--- src/rtl/wb_bus_cycle_ctrl.sv ---
// Wishbone slave turning one cyc/stb transfer into a timed chip-select + RDN/WRN strobe sequence; ack after WS+3 cycles.
// Optional macro IO_READY_EN: IORDY stretches I/O strobes up to TIMEOUT extra cycles, then wb_err_o pulses instead of ack.
module wb_bus_cycle_ctrl #(
  parameter int ADR_W    = 16,
  parameter int MEM_WS   = 1,
  parameter int IO_WS    = 3,
  parameter int IO0_BASE = 0,
  parameter int TIMEOUT  = 255
) (
  input  logic             wb_clk_i,
  input  logic             wb_rst_i,
  input  logic             wb_cyc_i,
  input  logic             wb_stb_i,
  input  logic             wb_we_i,
  input  logic             wb_tga_i,
  input  logic [ADR_W-1:0] wb_adr_i,
  input  logic [15:0]      wb_dat_i,
  output logic [15:0]      wb_dat_o,
  output logic             wb_ack_o,
`ifdef IO_READY_EN
  input  logic             IORDY,
  output logic             wb_err_o,
`endif
  output logic             tga_o,
  output logic [ADR_W-1:0] MEMA,
  output logic [15:0]      MEMDATO,
  output logic             MEMCS_N,
  output logic             IOCS0_N,
  output logic             RDN,
  output logic             WRN,
  input  logic [15:0]      DATI
);

  localparam int WS_MAX = (MEM_WS > IO_WS) ? MEM_WS : IO_WS;
  localparam int CNT_W  = (WS_MAX < 1) ? 1 : $clog2(WS_MAX + 1);

  if (TIMEOUT < 1 || MEM_WS < 0 || IO_WS < 0 || ADR_W < 5) begin : g_bad_param
    $error("wb_bus_cycle_ctrl: illegal parameter value");
  end

  typedef enum logic [1:0] {IDLE, SETUP, STROBE, ACK} state_t;

  state_t             state, state_nxt;
  logic [CNT_W-1:0]   cnt, cnt_nxt;
  logic               we_q, we_nxt;
  logic               ack_nxt, tga_nxt, memcs_nxt, iocs_nxt, rdn_nxt, wrn_nxt;
  logic [15:0]        dat_nxt, dato_nxt;
  logic [ADR_W-1:0]   adr_nxt;
  logic               io0_hit;
  logic               finish;

`ifdef IO_READY_EN
  localparam int EXT_W = $clog2(TIMEOUT + 1);
  logic [EXT_W-1:0]   ext, ext_nxt;
  logic               err_nxt;
`endif

  assign io0_hit = (wb_adr_i[ADR_W-1:4] == (ADR_W-4)'(IO0_BASE));

  always_comb begin
    state_nxt = state;
    cnt_nxt   = cnt;
    we_nxt    = we_q;
    ack_nxt   = 1'b0;
    dat_nxt   = wb_dat_o;
    tga_nxt   = tga_o;
    adr_nxt   = MEMA;
    dato_nxt  = MEMDATO;
    memcs_nxt = MEMCS_N;
    iocs_nxt  = IOCS0_N;
    rdn_nxt   = 1'b1;
    wrn_nxt   = 1'b1;
    finish    = 1'b0;
`ifdef IO_READY_EN
    ext_nxt   = ext;
    err_nxt   = 1'b0;
`endif
    case (state)
      IDLE: begin
        memcs_nxt = 1'b1;
        iocs_nxt  = 1'b1;
        if (wb_cyc_i && wb_stb_i) begin
          adr_nxt   = wb_adr_i;
          dato_nxt  = wb_dat_i;
          tga_nxt   = wb_tga_i;
          we_nxt    = wb_we_i;
          memcs_nxt = wb_tga_i;
          iocs_nxt  = !(wb_tga_i && io0_hit);
          state_nxt = SETUP;
        end
      end
      SETUP: begin
        if (!wb_cyc_i) begin
          memcs_nxt = 1'b1;
          iocs_nxt  = 1'b1;
          state_nxt = IDLE;
        end else begin
          cnt_nxt   = tga_o ? CNT_W'(IO_WS) : CNT_W'(MEM_WS);
          rdn_nxt   = we_q;
          wrn_nxt   = !we_q;
          state_nxt = STROBE;
`ifdef IO_READY_EN
          ext_nxt   = '0;
`endif
        end
      end
      STROBE: begin
        if (!wb_cyc_i) begin
          memcs_nxt = 1'b1;
          iocs_nxt  = 1'b1;
          state_nxt = IDLE;
        end else if (cnt != '0) begin
          cnt_nxt = cnt - CNT_W'(1);
          rdn_nxt = we_q;
          wrn_nxt = !we_q;
        end else begin
          finish = 1'b1;
`ifdef IO_READY_EN
          // I/O devices may stretch the strobe; timeout ends the cycle with an error
          if (tga_o && !IORDY) begin
            finish = 1'b0;
            if (ext == EXT_W'(TIMEOUT)) begin
              err_nxt   = 1'b1;
              state_nxt = ACK;
            end else begin
              ext_nxt = ext + EXT_W'(1);
              rdn_nxt = we_q;
              wrn_nxt = !we_q;
            end
          end
`endif
          if (finish) begin
            ack_nxt   = 1'b1;
            state_nxt = ACK;
            if (!we_q) dat_nxt = DATI;
          end
        end
      end
      ACK: begin
        memcs_nxt = 1'b1;
        iocs_nxt  = 1'b1;
        state_nxt = IDLE;
      end
      default: state_nxt = IDLE;
    endcase
  end

  always_ff @(posedge wb_clk_i or posedge wb_rst_i) begin
    if (wb_rst_i) begin
      state    <= IDLE;
      cnt      <= '0;
      we_q     <= 1'b0;
      wb_ack_o <= 1'b0;
      wb_dat_o <= '0;
      tga_o    <= 1'b0;
      MEMA     <= '0;
      MEMDATO  <= '0;
      MEMCS_N  <= 1'b1;
      IOCS0_N  <= 1'b1;
      RDN      <= 1'b1;
      WRN      <= 1'b1;
`ifdef IO_READY_EN
      ext      <= '0;
      wb_err_o <= 1'b0;
`endif
    end else begin
      state    <= state_nxt;
      cnt      <= cnt_nxt;
      we_q     <= we_nxt;
      wb_ack_o <= ack_nxt;
      wb_dat_o <= dat_nxt;
      tga_o    <= tga_nxt;
      MEMA     <= adr_nxt;
      MEMDATO  <= dato_nxt;
      MEMCS_N  <= memcs_nxt;
      IOCS0_N  <= iocs_nxt;
      RDN      <= rdn_nxt;
      WRN      <= wrn_nxt;
`ifdef IO_READY_EN
      ext      <= ext_nxt;
      wb_err_o <= err_nxt;
`endif
    end
  end

endmodule

--- config.mk ---
export PLATFORM = asap7
export DESIGN_NAME = wb_bus_cycle_ctrl
export DESIGN_NICKNAME = d
export VERILOG_FILES = /design/src/rtl/wb_bus_cycle_ctrl.sv
export SDC_FILE = /design/constraint.sdc
export NUM_CORES = 1
export LEC_CHECK = 0
export ABC_AREA = 1
export ABC_CLOCK_PERIOD_IN_PS = 310
export BUFFER_PORTS_ARGS = -buffer_cell BUFx2_ASAP7_75t_R
export CAP_MARGIN = 20
export CORE_ASPECT_RATIO = 0.8
export CORE_MARGIN = 1
export CORE_UTILIZATION = 50
export CORNER = BC
export DETAILED_ROUTE_END_ITERATION = 16
export PLACE_DENSITY = 0.89
export SYNTH_ARGS = -nofsm -noshare
export SYNTH_HDL_FRONTEND = slang
export SYNTH_SLANG_ARGS = --single-unit
--- constraint.sdc ---
# times in ps, capacitances in fF
create_clock -name wb_clk_i -period 310 [get_ports wb_clk_i]
set_input_delay 31 -clock wb_clk_i [delete_from_list [all_inputs] [get_ports wb_clk_i]]
set_output_delay 31 -clock wb_clk_i [all_outputs]
set_load 0.5 [all_outputs]
==> results of run 1 <==
routing by layer:
layer	track usage (%)	routed length, µm	up-vias
M1	-	-	1246
M2	17.7	296	1625
M3	16.4	428	200
M4	4.67	104	66
M5	3.19	51	0
M7	0	0	-
M6	0	0	0
through the flow:
step / setup WS (ps) / cells / hold WS [ps] / utilization [%]
after global placement: 82.0 / 508 / 39.9 / 64.2
after CTS: 73.0 / 566 / 0.399 / 69.8
after global routing: 63.6 / 571 / 0.348 / 70.2
final: 73.1 / 571 / 2.65 / 70.2
after detailed placement: 76.6 / 508 / 41.5 / 64.2
after floorplan: 119 / 351 / 33.9 / -
repair_timing:
action                    4_1_cts  5_1_grt
hold buffers                   42        5
setup buffers                   0        0
hold endpoints to repair       42        5
critical path, delay by kind of cell, from the launching register on:
kind            cells  cell delay [ps]
compound gates      1               13
buf+inv             1               41
flops               1               70
simple gates        3               88
power breakdown:
group | internal [W] | total, W | switching (W)
logic | 0.000197 | 0.000399 | 0.000202
clock network | 0.000119 | 0.000217 | 0.0000975
registers | 0.000361 | 0.000417 | 0.0000557
final timing paths:
check / cells past startpoint / startpoint / slack (ps) / end
worst max-delay path: 5 / state[0] / 73 / MEMDATO[13]
worst min-delay path: 3 / wb_adr_i[10] / 3 / MEMA[10]
worst max register to register: 5 / state[0] / 73 / MEMDATO[13]
worst min register to register: 1 / MEMA[10] / 43 / MEMA[10]
max in group asynchronous: 3 / wb_rst_i / 219 / wb_dat_o[14]
min in group asynchronous: 2 / wb_rst_i / 3 / MEMDATO[13]
cells in the final DEF, fill, tap and decap left out:
cell / netlist / routed
BUFx2_ASAP7_75t_R: 0 / 167
NAND3x1_ASAP7_75t_R: 16 / 16
DFFASRHQNx1_ASAP7_75t_R: 59 / 59
OA21x2_ASAP7_75t_R: 2 / 2
NOR2x1_ASAP7_75t_R: 42 / 42
TIEHIx1_ASAP7_75t_R: 1 / 59
INVx2_ASAP7_75t_R: 1 / 2
BUFx6f_ASAP7_75t_R: 7 / 1
NOR2x2_ASAP7_75t_R: 3 / 3
AND2x2_ASAP7_75t_R: 2 / 2
INVx4_ASAP7_75t_R: 1 / 1
OR2x2_ASAP7_75t_R: 2 / 2
AO21x1_ASAP7_75t_R: 33 / 33
AOI21x1_ASAP7_75t_R: 3 / 3
NOR3x1_ASAP7_75t_R: 1 / 1
INVx1_ASAP7_75t_R: 59 / 58
XOR2x2_ASAP7_75t_R: 2 / 2
BUFx3_ASAP7_75t_R: 3 / 2
OAI21x1_ASAP7_75t_R: 19 / 19
BUFx12_ASAP7_75t_R: 0 / 3
NAND3x2_ASAP7_75t_R: 2 / 2
NAND2x1_ASAP7_75t_R: 23 / 23
NAND2x2_ASAP7_75t_R: 7 / 7
INVx3_ASAP7_75t_R: 2 / 2
final cells by class:
cell class              instances  area (µm²)
fillers                       431        25.3
flip-flops and latches         59        22.4
multi-input cells             157        16.8
repair buffers                157        11.5
inverters                      63        2.89
tie cells                      59        2.58
well taps                      60        1.75
clock buffers                  16        1.65
cells by family after synthesis:
logic type	count (synthesis)	share of synthesized area, %
buffers and inverters	76	11.3
DFF	59	50.6
AOI/OAI and AO/OA	57	12.8
other	1	0.0990
xor gates and xnor gates	2	0.726
and+or+nand+nor	98	24.4
state kept, by name (all words and copies together) (netlist names), 2 cells and up:
signal    count
cnt           2
state         2
wb_dat_o     16
MEMDATO      16
MEMA         16
==> impl_summary.log, run 1 <==
INFO  metric arrival = roughly 270 ps
INFO  metric worst_vdd_drop = 6.41 mV
INFO  metric drcViolationCount = 0
INFO  metric dominantRegCellSynth = DFFASRHQNx1_ASAP7_75t_R
INFO  metric post_synth_most_frequent_cells = DFFASRHQNx1_ASAP7_75t_R, INVx1_ASAP7_75t_R, NOR2x1_ASAP7_75t_R
INFO  metric critical_path.startpoint_type = register
INFO  metric h-tree-depth = 3
INFO  metric drt_iter0_drc = 65
INFO  metric antenna_left = 0
INFO  metric cts_repair_resize_count = 0
INFO  metric detail_route.wl_per_cell = 1.54 µm
INFO  metric first_pass_grt_wire_length = 1410 µm
INFO  metric cts_sinks = between 50 and 60
INFO  metric netlist.area_leader.share = approximately half
INFO  metric fin_tns_setup = 0 ps
INFO  metric slew_viol_final = 0
INFO  metric vias = 3137
INFO  metric ys_warn_count = 1
INFO  metric tritoncts_clock_tree = done
INFO  metric worstSetupEndpointType = register
INFO  metric count_of_tritonroute_iterations_in_the_first_routing_pass = 3
INFO  metric nNetsFinal = between 500 and 600
INFO  metric clock_path_buffers = 2
INFO  metric post_synth_inst_count = 293
INFO  metric report.final.setup_viol = 0
INFO  metric p_leak = roughly 27 nW
INFO  metric die_width = 12.5 µm
INFO  metric grt-ovfl-total = 0
INFO  metric max_stage_delay = around 70 ps
INFO  metric max-slew-margin-rel = 57.8%
INFO  metric synth-seq-cells = 59
INFO  metric layout.cell_area.non_filler = slightly below 60 µm²
INFO  metric fp.coreArea = 84.9 µm²
INFO  metric vias_in_the_first_global_route = 3146
INFO  metric num_antenna_cells = 0
INFO  metric ys_types = 24
INFO  metric globalRouteTotalUtil = 8.48%
INFO  metric finalPower = about 0.0010 W
INFO  metric grt_setup_unrepaired = false
INFO  metric synth_largest_area_cell = DFFASRHQNx1_ASAP7_75t_R
INFO  metric initial_core_util = 52.1%
INFO  metric gp_routability_congestion = 0.550
INFO  metric wirelength = about 880 µm
INFO  metric power_per_cell_area = 17300 nW/µm²
INFO  metric worst_slew_pin_slew = 135 ps
INFO  metric worst-setup-path-type = reg2reg
INFO  metric synth-async-reset-ratio = 100%
INFO  metric period_needed = 237 ps
INFO  metric drv.max_cap_violation_count = 0
INFO  metric row_count = 30
INFO  metric clockRootBuffer = BUFx2_ASAP7_75t_R
INFO  metric number_of_buffers_inserted_by_port_buffering = 107
INFO  metric worstHoldPathType = in2reg
INFO  metric layout-drive-gt1-share = 38.7%
INFO  metric timing.critical_path.fanout_max = 38
INFO  metric die_y = 10.4 µm
INFO  metric clk_latency = 43 ps
INFO  metric post_drt_via_cell_ratio = 5.49
INFO  metric grt_start_max_net_pins = 39
INFO  metric clk_pin_slew = about 21 ps
INFO  metric status = complete, no violations
INFO  metric tritoncts.num_buffers = 9
INFO  metric ys_top_cells_by_area = DFFASRHQNx1_ASAP7_75t_R, NOR2x1_ASAP7_75t_R, AO21x1_ASAP7_75t_R, INVx1_ASAP7_75t_R, NAND3x1_ASAP7_75t_R
INFO  metric synthToLayoutAreaGrowth = 34.8%
INFO  metric critical-path-slowest-cell = DFFASRHQNx1_ASAP7_75t_R
INFO  metric finalClockSkew = ~3.1 ps
INFO  metric critical_path_rt = 340 ps
INFO  metric fmax = 4.22 GHz
INFO  metric hpwl = 643 µm
INFO  metric timing_hold_violations_final = 0
INFO  metric timing.critical_path.cells = NAND2x1 > NOR2x2 > BUFx6f > NOR2x1 > AO21x1
INFO  metric floorplan.die_area = around 130 µm²
INFO  metric post-route-period-util = about three quarters
INFO  metric design.portCount = 108
INFO  metric synth_seq_area_share = 50.6%
INFO  metric synth_area = 44.2 µm²
INFO  metric placedInstanceArea = 54.5 µm²
INFO  metric synth_area_per_cell = between 0.15 and 0.2 µm²
Note: power is estimated with default switching activity, not from simulation.
==> inputs of run 2 (changes only) <==
--- a/config.mk
+++ b/config.mk
@@ -5,8 +5,8 @@
 export SDC_FILE = /design/constraint.sdc
 export NUM_CORES = 1
 export LEC_CHECK = 0
-export ABC_AREA = 1
-export ABC_CLOCK_PERIOD_IN_PS = 310
+export ABC_AREA = 0
+export ABC_CLOCK_PERIOD_IN_PS = 220
 export BUFFER_PORTS_ARGS = -buffer_cell BUFx2_ASAP7_75t_R
 export CAP_MARGIN = 20
 export CORE_ASPECT_RATIO = 0.8
@@ -14,7 +14,7 @@
 export CORE_UTILIZATION = 50
 export CORNER = BC
 export DETAILED_ROUTE_END_ITERATION = 16
-export PLACE_DENSITY = 0.89
+export PLACE_DENSITY = 0.9
 export SYNTH_ARGS = -nofsm -noshare
 export SYNTH_HDL_FRONTEND = slang
 export SYNTH_SLANG_ARGS = --single-unit
==> constraint.sdc (replaced) <==
# times in ps, capacitances in fF
create_clock -name wb_clk_i -period 220 [get_ports wb_clk_i]
set_input_delay 22 -clock wb_clk_i [delete_from_list [all_inputs] [get_ports wb_clk_i]]
set_output_delay 22 -clock wb_clk_i [all_outputs]
set_load 0.5 [all_outputs]
==> run 2 against run 1 <==
Against the previous run: critical path depth shrank 2; register-to-register slack worse by 52 ps; total power increased by 28%; utilization increased by 2.2 points; worst setup slack got worse by 52 ps; clock skew grew 0.31 ps; wire length grew 5.5%; sequential cell count did not move; largest cell class unchanged; largest power group unchanged.
==> impl_summary.log, run 2 <==
INFO  metric period_needed = between 150 and 200 ps
INFO  metric drt_iter0_drc = 55
INFO  metric status = complete, no violations
INFO  metric p_sw = 0.000403 W
INFO  metric detail_route.wl_per_cell = 1.69 µm
INFO  metric dominantRegCellSynth = DFFASRHQNx1_ASAP7_75t_R
INFO  metric arrival = 231 ps
INFO  metric synthToLayoutAreaGrowth = 40.6%
INFO  metric final_cell_mix = BUFx2_ASAP7_75t_R, INVx1_ASAP7_75t_R, DFFASRHQNx1_ASAP7_75t_R, TIEHIx1_ASAP7_75t_R, OA21x2_ASAP7_75t_R
INFO  metric post_synth_inst_count = 266
INFO  metric report.final.setup_viol = 0
INFO  metric worst_setup_path_startpoint = state[0]
INFO  metric max-slew-margin-rel = 65.2%
INFO  metric post_synth_most_frequent_cells = INVx1_ASAP7_75t_R, DFFASRHQNx1_ASAP7_75t_R, OA21x2_ASAP7_75t_R
INFO  metric design.portCount = about 110
INFO  metric first_pass_grt_wire_length = 1450 µm
INFO  metric fin_tns_setup = 0 ps
INFO  metric multiInputGateArea = 13.4 µm²
INFO  metric top_regs = MEMA x16, MEMDATO x16, wb_dat_o x16
INFO  metric globalRouteTotalUtil = 9.34%
INFO  metric drcViolationCount = 0
INFO  metric gp_routability_congestion = 0.547
INFO  metric nNetsFinal = 541
INFO  metric cts_setup_buffers = 0
INFO  metric synth_seq_area_share = 55.5%
INFO  metric num_antenna_cells = 0
INFO  metric dpl.cell_count = 477
INFO  metric tritoncts.num_buffers = 9
INFO  metric grt_start_max_net_pins = 36
INFO  metric fillCellCount = 406
INFO  metric fin_cells = 550
INFO  metric fmax = 5.02 GHz
INFO  metric worst_vdd_drop = 7.62 mV
INFO  metric cell_internal_pwr = 0.000916 W
INFO  metric number_of_buffers_inserted_by_port_buffering = 107
INFO  metric wirelength = 928 µm
INFO  metric clockRootBuffer = BUFx2_ASAP7_75t_R
INFO  metric utilization = 72.4%
INFO  metric cts_repair_resize_count = 0
INFO  metric slew_viol_final = 0
INFO  metric synth_area_per_cell = 0.151 µm²
INFO  metric tritoncts_clock_tree = done
INFO  metric count_of_tritonroute_iterations_in_the_first_routing_pass = 3
INFO  metric yosysMostFrequentCell = INVx1_ASAP7_75t_R
INFO  metric timing.hold.worst.start = wb_adr_i[6]
INFO  metric wl_m3 = approximately 470 µm
INFO  metric worst-setup-path-type = reg2reg
INFO  metric synth-async-reset-ratio = 100%
INFO  metric timing.critical_path.fanout_max = 35
INFO  metric setup_slack = 20.6 ps
INFO  metric place_worst_setup_slack = 27.7 ps
INFO  metric power_frac_comb = 37.2%
INFO  metric layout-drive-gt1-share = 56.3%
INFO  metric sw_frac_of_total = a little under a third
INFO  metric cts_sinks = roughly 60
INFO  metric row_count = 29
INFO  metric p_clk_share = 21.7%
INFO  metric critical_path.startpoint_type = register
INFO  metric hpwl = 662 µm
INFO  metric vias_in_the_first_global_route = between 3000 and 4000
INFO  metric final-seq-area = 22.4 µm²
INFO  metric grt-ovfl-total = 0
INFO  metric netlist.area_leader.share = 55.5%
INFO  metric die_y = 10.0 µm
INFO  metric timing.critical_path.cells = AND4x2 > OR2x2 > OA21x2
INFO  metric layout.cell_area.non_filler = 56.6 µm²
INFO  metric floorplan.die_area = 121 µm²
INFO  metric ys_types = 25
INFO  metric synth_largest_area_cell = DFFASRHQNx1_ASAP7_75t_R
INFO  metric critical-path-slowest-cell = AND4x2_ASAP7_75t_R
INFO  metric grt_setup_unrepaired = false
INFO  metric worstSetupEndpointType = register
INFO  metric worstHoldPathType = in2reg
INFO  metric vias = roughly 3300
INFO  metric routed-wl-m4 = between 90 and 100 µm
INFO  metric max_stage_delay = 68 ps
INFO  metric synth-seq-cells = 59
INFO  metric ys_top_cells_by_area = DFFASRHQNx1_ASAP7_75t_R, OA21x2_ASAP7_75t_R, OR2x2_ASAP7_75t_R, INVx1_ASAP7_75t_R, OR5x1_ASAP7_75t_R
INFO  metric placedInstanceArea = 50.9 µm²
INFO  metric fp.coreArea = 78.2 µm²
INFO  metric antenna_left = 0
INFO  metric critical_path_rt = 252 ps
INFO  metric clk_pin_slew = between 20 and 25 ps
INFO  metric worst_slew_pin_slew = ~110 ps
INFO  metric p_leak = 28.1 nW
INFO  metric seq_power_share = 41.0%
INFO  metric worstReg2RegStart = state[0]
INFO  metric post-route-period-util = 90.6%
INFO  metric post_drt_via_cell_ratio = 5.96
INFO  metric clock_path_buffers = 2
INFO  metric synth_area = between 40 and 50 µm²
INFO  metric die_width = 12.0 µm
INFO  metric m2_routed_wirelength_after_detailed_routing = 304 µm
INFO  metric ys_warn_count = 1
INFO  metric timing_hold_violations_final = 0
INFO  metric h-tree-depth = 3
INFO  metric power_per_cell_area = 23300 nW/µm²
INFO  metric most_frequent_standard_cell_in_the_layout_excluding_fill_and_tap_cells = BUFx2_ASAP7_75t_R
INFO  metric initial_core_util = 51.5%
INFO  metric finalClockSkew = 3.38 ps
INFO  metric drv.max_cap_violation_count = 0
INFO  metric clk_latency = ~44 ps
## run 2: cell types whose count changed in the layout (fill, tap and decap cells not counted), moves of 4 or more
cell,change
INVx1_ASAP7_75t_R,+4
OAI21x1_ASAP7_75t_R,-19
OA21x2_ASAP7_75t_R,+47
AO21x1_ASAP7_75t_R,-33
NAND3x1_ASAP7_75t_R,-15
OR5x1_ASAP7_75t_R,+17
OR2x2_ASAP7_75t_R,+32
NAND2x1_ASAP7_75t_R,-20
BUFx2_ASAP7_75t_R,+7
NAND2x2_ASAP7_75t_R,-7
NOR2x1_ASAP7_75t_R,-42
## run 2: logic make-up after synthesis
group	synth area share [%]
other	0.109
flip-flops	55.5
AO/OA/AOI/OAI	16.2
XOR/XNOR	0.398
AND/OR/NAND/NOR	16.8
buffers and inverters	11.0
## run 2: routing by layer
metal | part of all wire, % | vias up | global-route usage [%]
M1 | - | 1241 | -
M2 | 33 | 1713 | 19.2
M3 | 50 | 241 | 19.1
M4 | 10 | 85 | 3.94
M5 | 6.8 | 0 | 3.58
M6 | 0 | 0 | 0
M7 | 0 | - | 0
## run 2: worst paths after layout
| path | cells past startpoint | end | slack, ps |
|---|---|---|---|
| setup / recovery | 3 | MEMA[7] | 21 |
| hold / removal | 3 | MEMA[6] | 3 |
| setup reg to reg | 3 | MEMA[7] | 21 |
| hold reg to reg | 1 | MEMCS_N | 40 |
| max in group asynchronous | 4 | MEMA[7] | 147 |
| min in group asynchronous | 3 | MEMA[5] | 6 |
## run 2: worst max-delay path: cells and delay by family (launching register included)
family	cells	cell delay [ps]
flip-flops	1	66
AND/OR/NAND/NOR	2	94
AO/OA/AOI/OAI	1	16
## run 2: layout make-up
cell class              count  share of cell area (%)
tie cells                  59                    4.56
multi-input cells         128                    23.7
flip-flops and latches     59                    39.5
well taps                  58                    2.99
inverters                  63                    4.89
clock buffers              13                    2.32
clock inverters             3                   0.412
repair buffers            167                    21.6
## run 2: through the flow
| step | power (W) | hold slack [ps] |
|---|---|---|
| 3_5_place_dp | 0.00102 | 38.4 |
| 6_report | 0.00132 | 3.12 |
| 2_1_floorplan | 0.000883 | 26.9 |
| 3_3_place_gp | 0.00101 | 38.3 |
| 4_1_cts | 0.00132 | 0.0554 |
| 5_1_grt | 0.00136 | 0.180 |
## run 2: power groups by stage
stage               clock network [W]  logic, W  registers, W
floorplan                           0  0.000342      0.000540
finish                       0.000287  0.000491      0.000542
detailed placement                  0  0.000466      0.000553
CTS                          0.000290  0.000485      0.000541
global route                 0.000301  0.000516      0.000546
global placement                    0  0.000460      0.000550
## run 2: repair_timing
item | 4_1_cts | 5_1_grt
setup endpoints to repair | 0 | 0
hold endpoints to repair | 54 | 15
hold buffers | 42 | 15
==> inputs of run 3 (changes only) <==
--- a/config.mk
+++ b/config.mk
@@ -10,11 +10,11 @@
 export BUFFER_PORTS_ARGS = -buffer_cell BUFx2_ASAP7_75t_R
 export CAP_MARGIN = 20
 export CORE_ASPECT_RATIO = 0.8
-export CORE_MARGIN = 1
-export CORE_UTILIZATION = 50
+export CORE_MARGIN = 1.5
+export CORE_UTILIZATION = 51
 export CORNER = BC
 export DETAILED_ROUTE_END_ITERATION = 16
-export PLACE_DENSITY = 0.9
+export PLACE_DENSITY = 0.91
 export SYNTH_ARGS = -nofsm -noshare
 export SYNTH_HDL_FRONTEND = slang
 export SYNTH_SLANG_ARGS = --single-unit
==> run 3 against run 2 <==
Against the previous run: utilization is 3.2 points higher; sequential power hardly changed; final area is 0.31% lower; final cell count is 1.3% lower; via count is 2.3% higher; highest routed layer unchanged; sequential share of layout area is 0.12 points higher; clock skew is 0.13 ps higher; wire length is 9.5% higher; worst setup slack worse by 2.0 ps; global-route usage is 0.76 points lower; total power is 2.4% higher.
==> impl_summary.log, run 3 (synthesis results as in run 2) <==
INFO  metric fin_tns_setup = 0 ps
INFO  metric clock_path_buffers = 2
INFO  metric floorplan.die_area = 142 µm²
INFO  metric vias = 3354
INFO  metric post_drt_via_cell_ratio = 6.18
INFO  metric cts_sinks = 59
INFO  metric first_pass_grt_wire_length = ~1500 µm
INFO  metric num_antenna_cells = 0
INFO  metric worst-setup-path-type = reg2reg
INFO  metric final_cell_mix = BUFx2_ASAP7_75t_R, INVx1_ASAP7_75t_R, DFFASRHQNx1_ASAP7_75t_R, TIEHIx1_ASAP7_75t_R, OA21x2_ASAP7_75t_R
INFO  metric fmax = a little under 5 GHz
INFO  metric grt_start_max_net_pins = 34
INFO  metric count_of_tritonroute_iterations_in_the_first_routing_pass = 4
INFO  metric detail_route.wl_per_cell = 1.87 µm
INFO  metric h-tree-depth = 3
INFO  metric drv.max_cap_violation_count = 0
INFO  metric most_frequent_standard_cell_in_the_layout_excluding_fill_and_tap_cells = BUFx2_ASAP7_75t_R
INFO  metric critical_path.startpoint_type = register
INFO  metric slew_viol_final = 0
INFO  metric die_y = about 11 µm
INFO  metric placedInstanceArea = 51.0 µm²
INFO  metric antenna_left = 0
INFO  metric cts_repair_resize_count = 0
INFO  metric synthToLayoutAreaGrowth = 40.2%
INFO  metric report.final.setup_viol = 0
INFO  metric die_width = about 13 µm
INFO  metric clk_pin_slew = 22 ps
INFO  metric gp_routability_congestion = 0.537
INFO  metric drt_iter0_drc = 45
INFO  metric globalRouteTotalUtil = 8.58%
INFO  metric timing.hold.ws = 2.49 ps
INFO  metric clk_latency = 45 ps
INFO  metric wirelength = a little over 1000 µm
INFO  metric layout-drive-gt1-share = 55.9%
INFO  metric row_count = 28
INFO  metric worst_slew_pin_slew = approximately 99 ps
INFO  metric design.portCount = 108
INFO  metric tritoncts_clock_tree = done
INFO  metric p_leak = 28.2 nW
INFO  metric timing.critical_path.fanout_max = 33
INFO  metric critical_path_rt = about 260 ps
INFO  metric hpwl = about 730 µm
INFO  metric initial_core_util = 53.9%
INFO  metric clockRootBuffer = BUFx2_ASAP7_75t_R
INFO  metric finalClockSkew = about 3.5 ps
INFO  metric status = complete, no violations
INFO  metric worstHoldPathType = in2reg
INFO  metric max-slew-margin-rel = 69.0%
INFO  metric fp.coreArea = 74.7 µm²
INFO  metric arrival = 242 ps
INFO  metric worst_vdd_drop = about 7.4 mV
INFO  metric period_needed = 201 ps
INFO  metric grt_setup_unrepaired = false
INFO  metric nNetsFinal = roughly 540
INFO  metric grt-ovfl-total = 0
INFO  metric timing_hold_violations_final = 0
INFO  metric vias_in_the_first_global_route = 3048
INFO  metric worstSetupEndpointType = register
INFO  metric tritoncts.num_buffers = 9
INFO  metric layout.cell_area.non_filler = 56.4 µm²
INFO  metric power_per_cell_area = 23900 nW/µm²
INFO  metric top_regs = MEMA x16, MEMDATO x16, wb_dat_o x16
INFO  metric number_of_buffers_inserted_by_port_buffering = between 100 and 150
INFO  metric post-route-period-util = 91.5%
INFO  metric drcViolationCount = 0
-- run 3: cell count changes in the layout (fill, tap and decap cells not counted) --
cell,delta
BUFx12_ASAP7_75t_R,+1
INVx3_ASAP7_75t_R,-2
INVx4_ASAP7_75t_R,+1
BUFx2_ASAP7_75t_R,-6
BUFx6f_ASAP7_75t_R,+1
-- run 3: final timing paths --
check / slack [ps] / start / end / depth (start not counted)
worst min-delay path: 2 / wb_dat_i[9] / MEMDATO[9] / 3
worst max-delay path: 19 / state[0] / MEMDATO[15] / 3
worst min register to register: 42 / MEMCS_N / MEMCS_N / 1
max in group asynchronous: 148 / wb_rst_i / MEMA[5] / 4
worst max register to register: 19 / state[0] / MEMDATO[15] / 3
min in group asynchronous: 3 / wb_rst_i / MEMDATO[15] / 3
-- run 3: metrics by stage --
stage / utilization [%] / setup WS, ps / power, W / std cells
6_report: 75.5 / 18.6 / 0.00135 / 543
5_1_grt: 75.5 / 18.4 / 0.00140 / 543
4_1_cts: 73.9 / 25.9 / 0.00135 / 526
3_5_place_dp: 68.3 / 29.8 / 0.00102 / 476
3_3_place_gp: 68.3 / 35.3 / 0.00101 / 476
2_1_floorplan: - / 38.3 / 0.000883 / 324
-- run 3: routing by layer --
| layer | routed length (µm) | global-route usage [%] | part of all wire, % | up-vias |
|---|---|---|---|---|
| M1 | - | - | - | 1231 |
| M2 | 315 | 17.4 | 31 | 1757 |
| M3 | 500 | 17.0 | 49 | 272 |
| M4 | 106 | 3.14 | 10 | 94 |
| M5 | 94 | 4.73 | 9.3 | 0 |
| M6 | 0 | 0 | 0 | 0 |
| M7 | 0 | 0 | 0 | - |
-- run 3: report_power, final --
group / switching [W] / total, W / internal, W / leakage [nW]
logic: 0.000209 / 0.000493 / 0.000284 / 20.0
clock network: 0.000149 / 0.000316 / 0.000167 / 1.33
registers: 0.0000493 / 0.000543 / 0.000493 / 6.95
-- run 3: final cells by class --
type	instances	area (µm²)
Clock buffer	14	1.55
Clock inverter	2	0.175
Fill cell	377	18.3
Inverter	63	2.77
Multi-Input combinational cell	128	13.4
Sequential cell	59	22.4
Tap cell	56	1.63
Tie cell	59	2.58
Timing Repair Buffer	162	11.9
-- run 3: what timing repair did --
item | in CTS | in global routing
endpoints found under the setup margin | 0 | 0
hold buffers | 34 | 17
setup buffers | 0 | 0
hold endpoints to repair | 54 | 17
-- run 3: worst max-delay path, stage by stage, from the launching register on --
cell and delay [ps]:
DFFASRHQNx1_ASAP7_75t_R 66, INVx1_ASAP7_75t_R 26, OR3x2_ASAP7_75t_R 62, OA21x2_ASAP7_75t_R 32
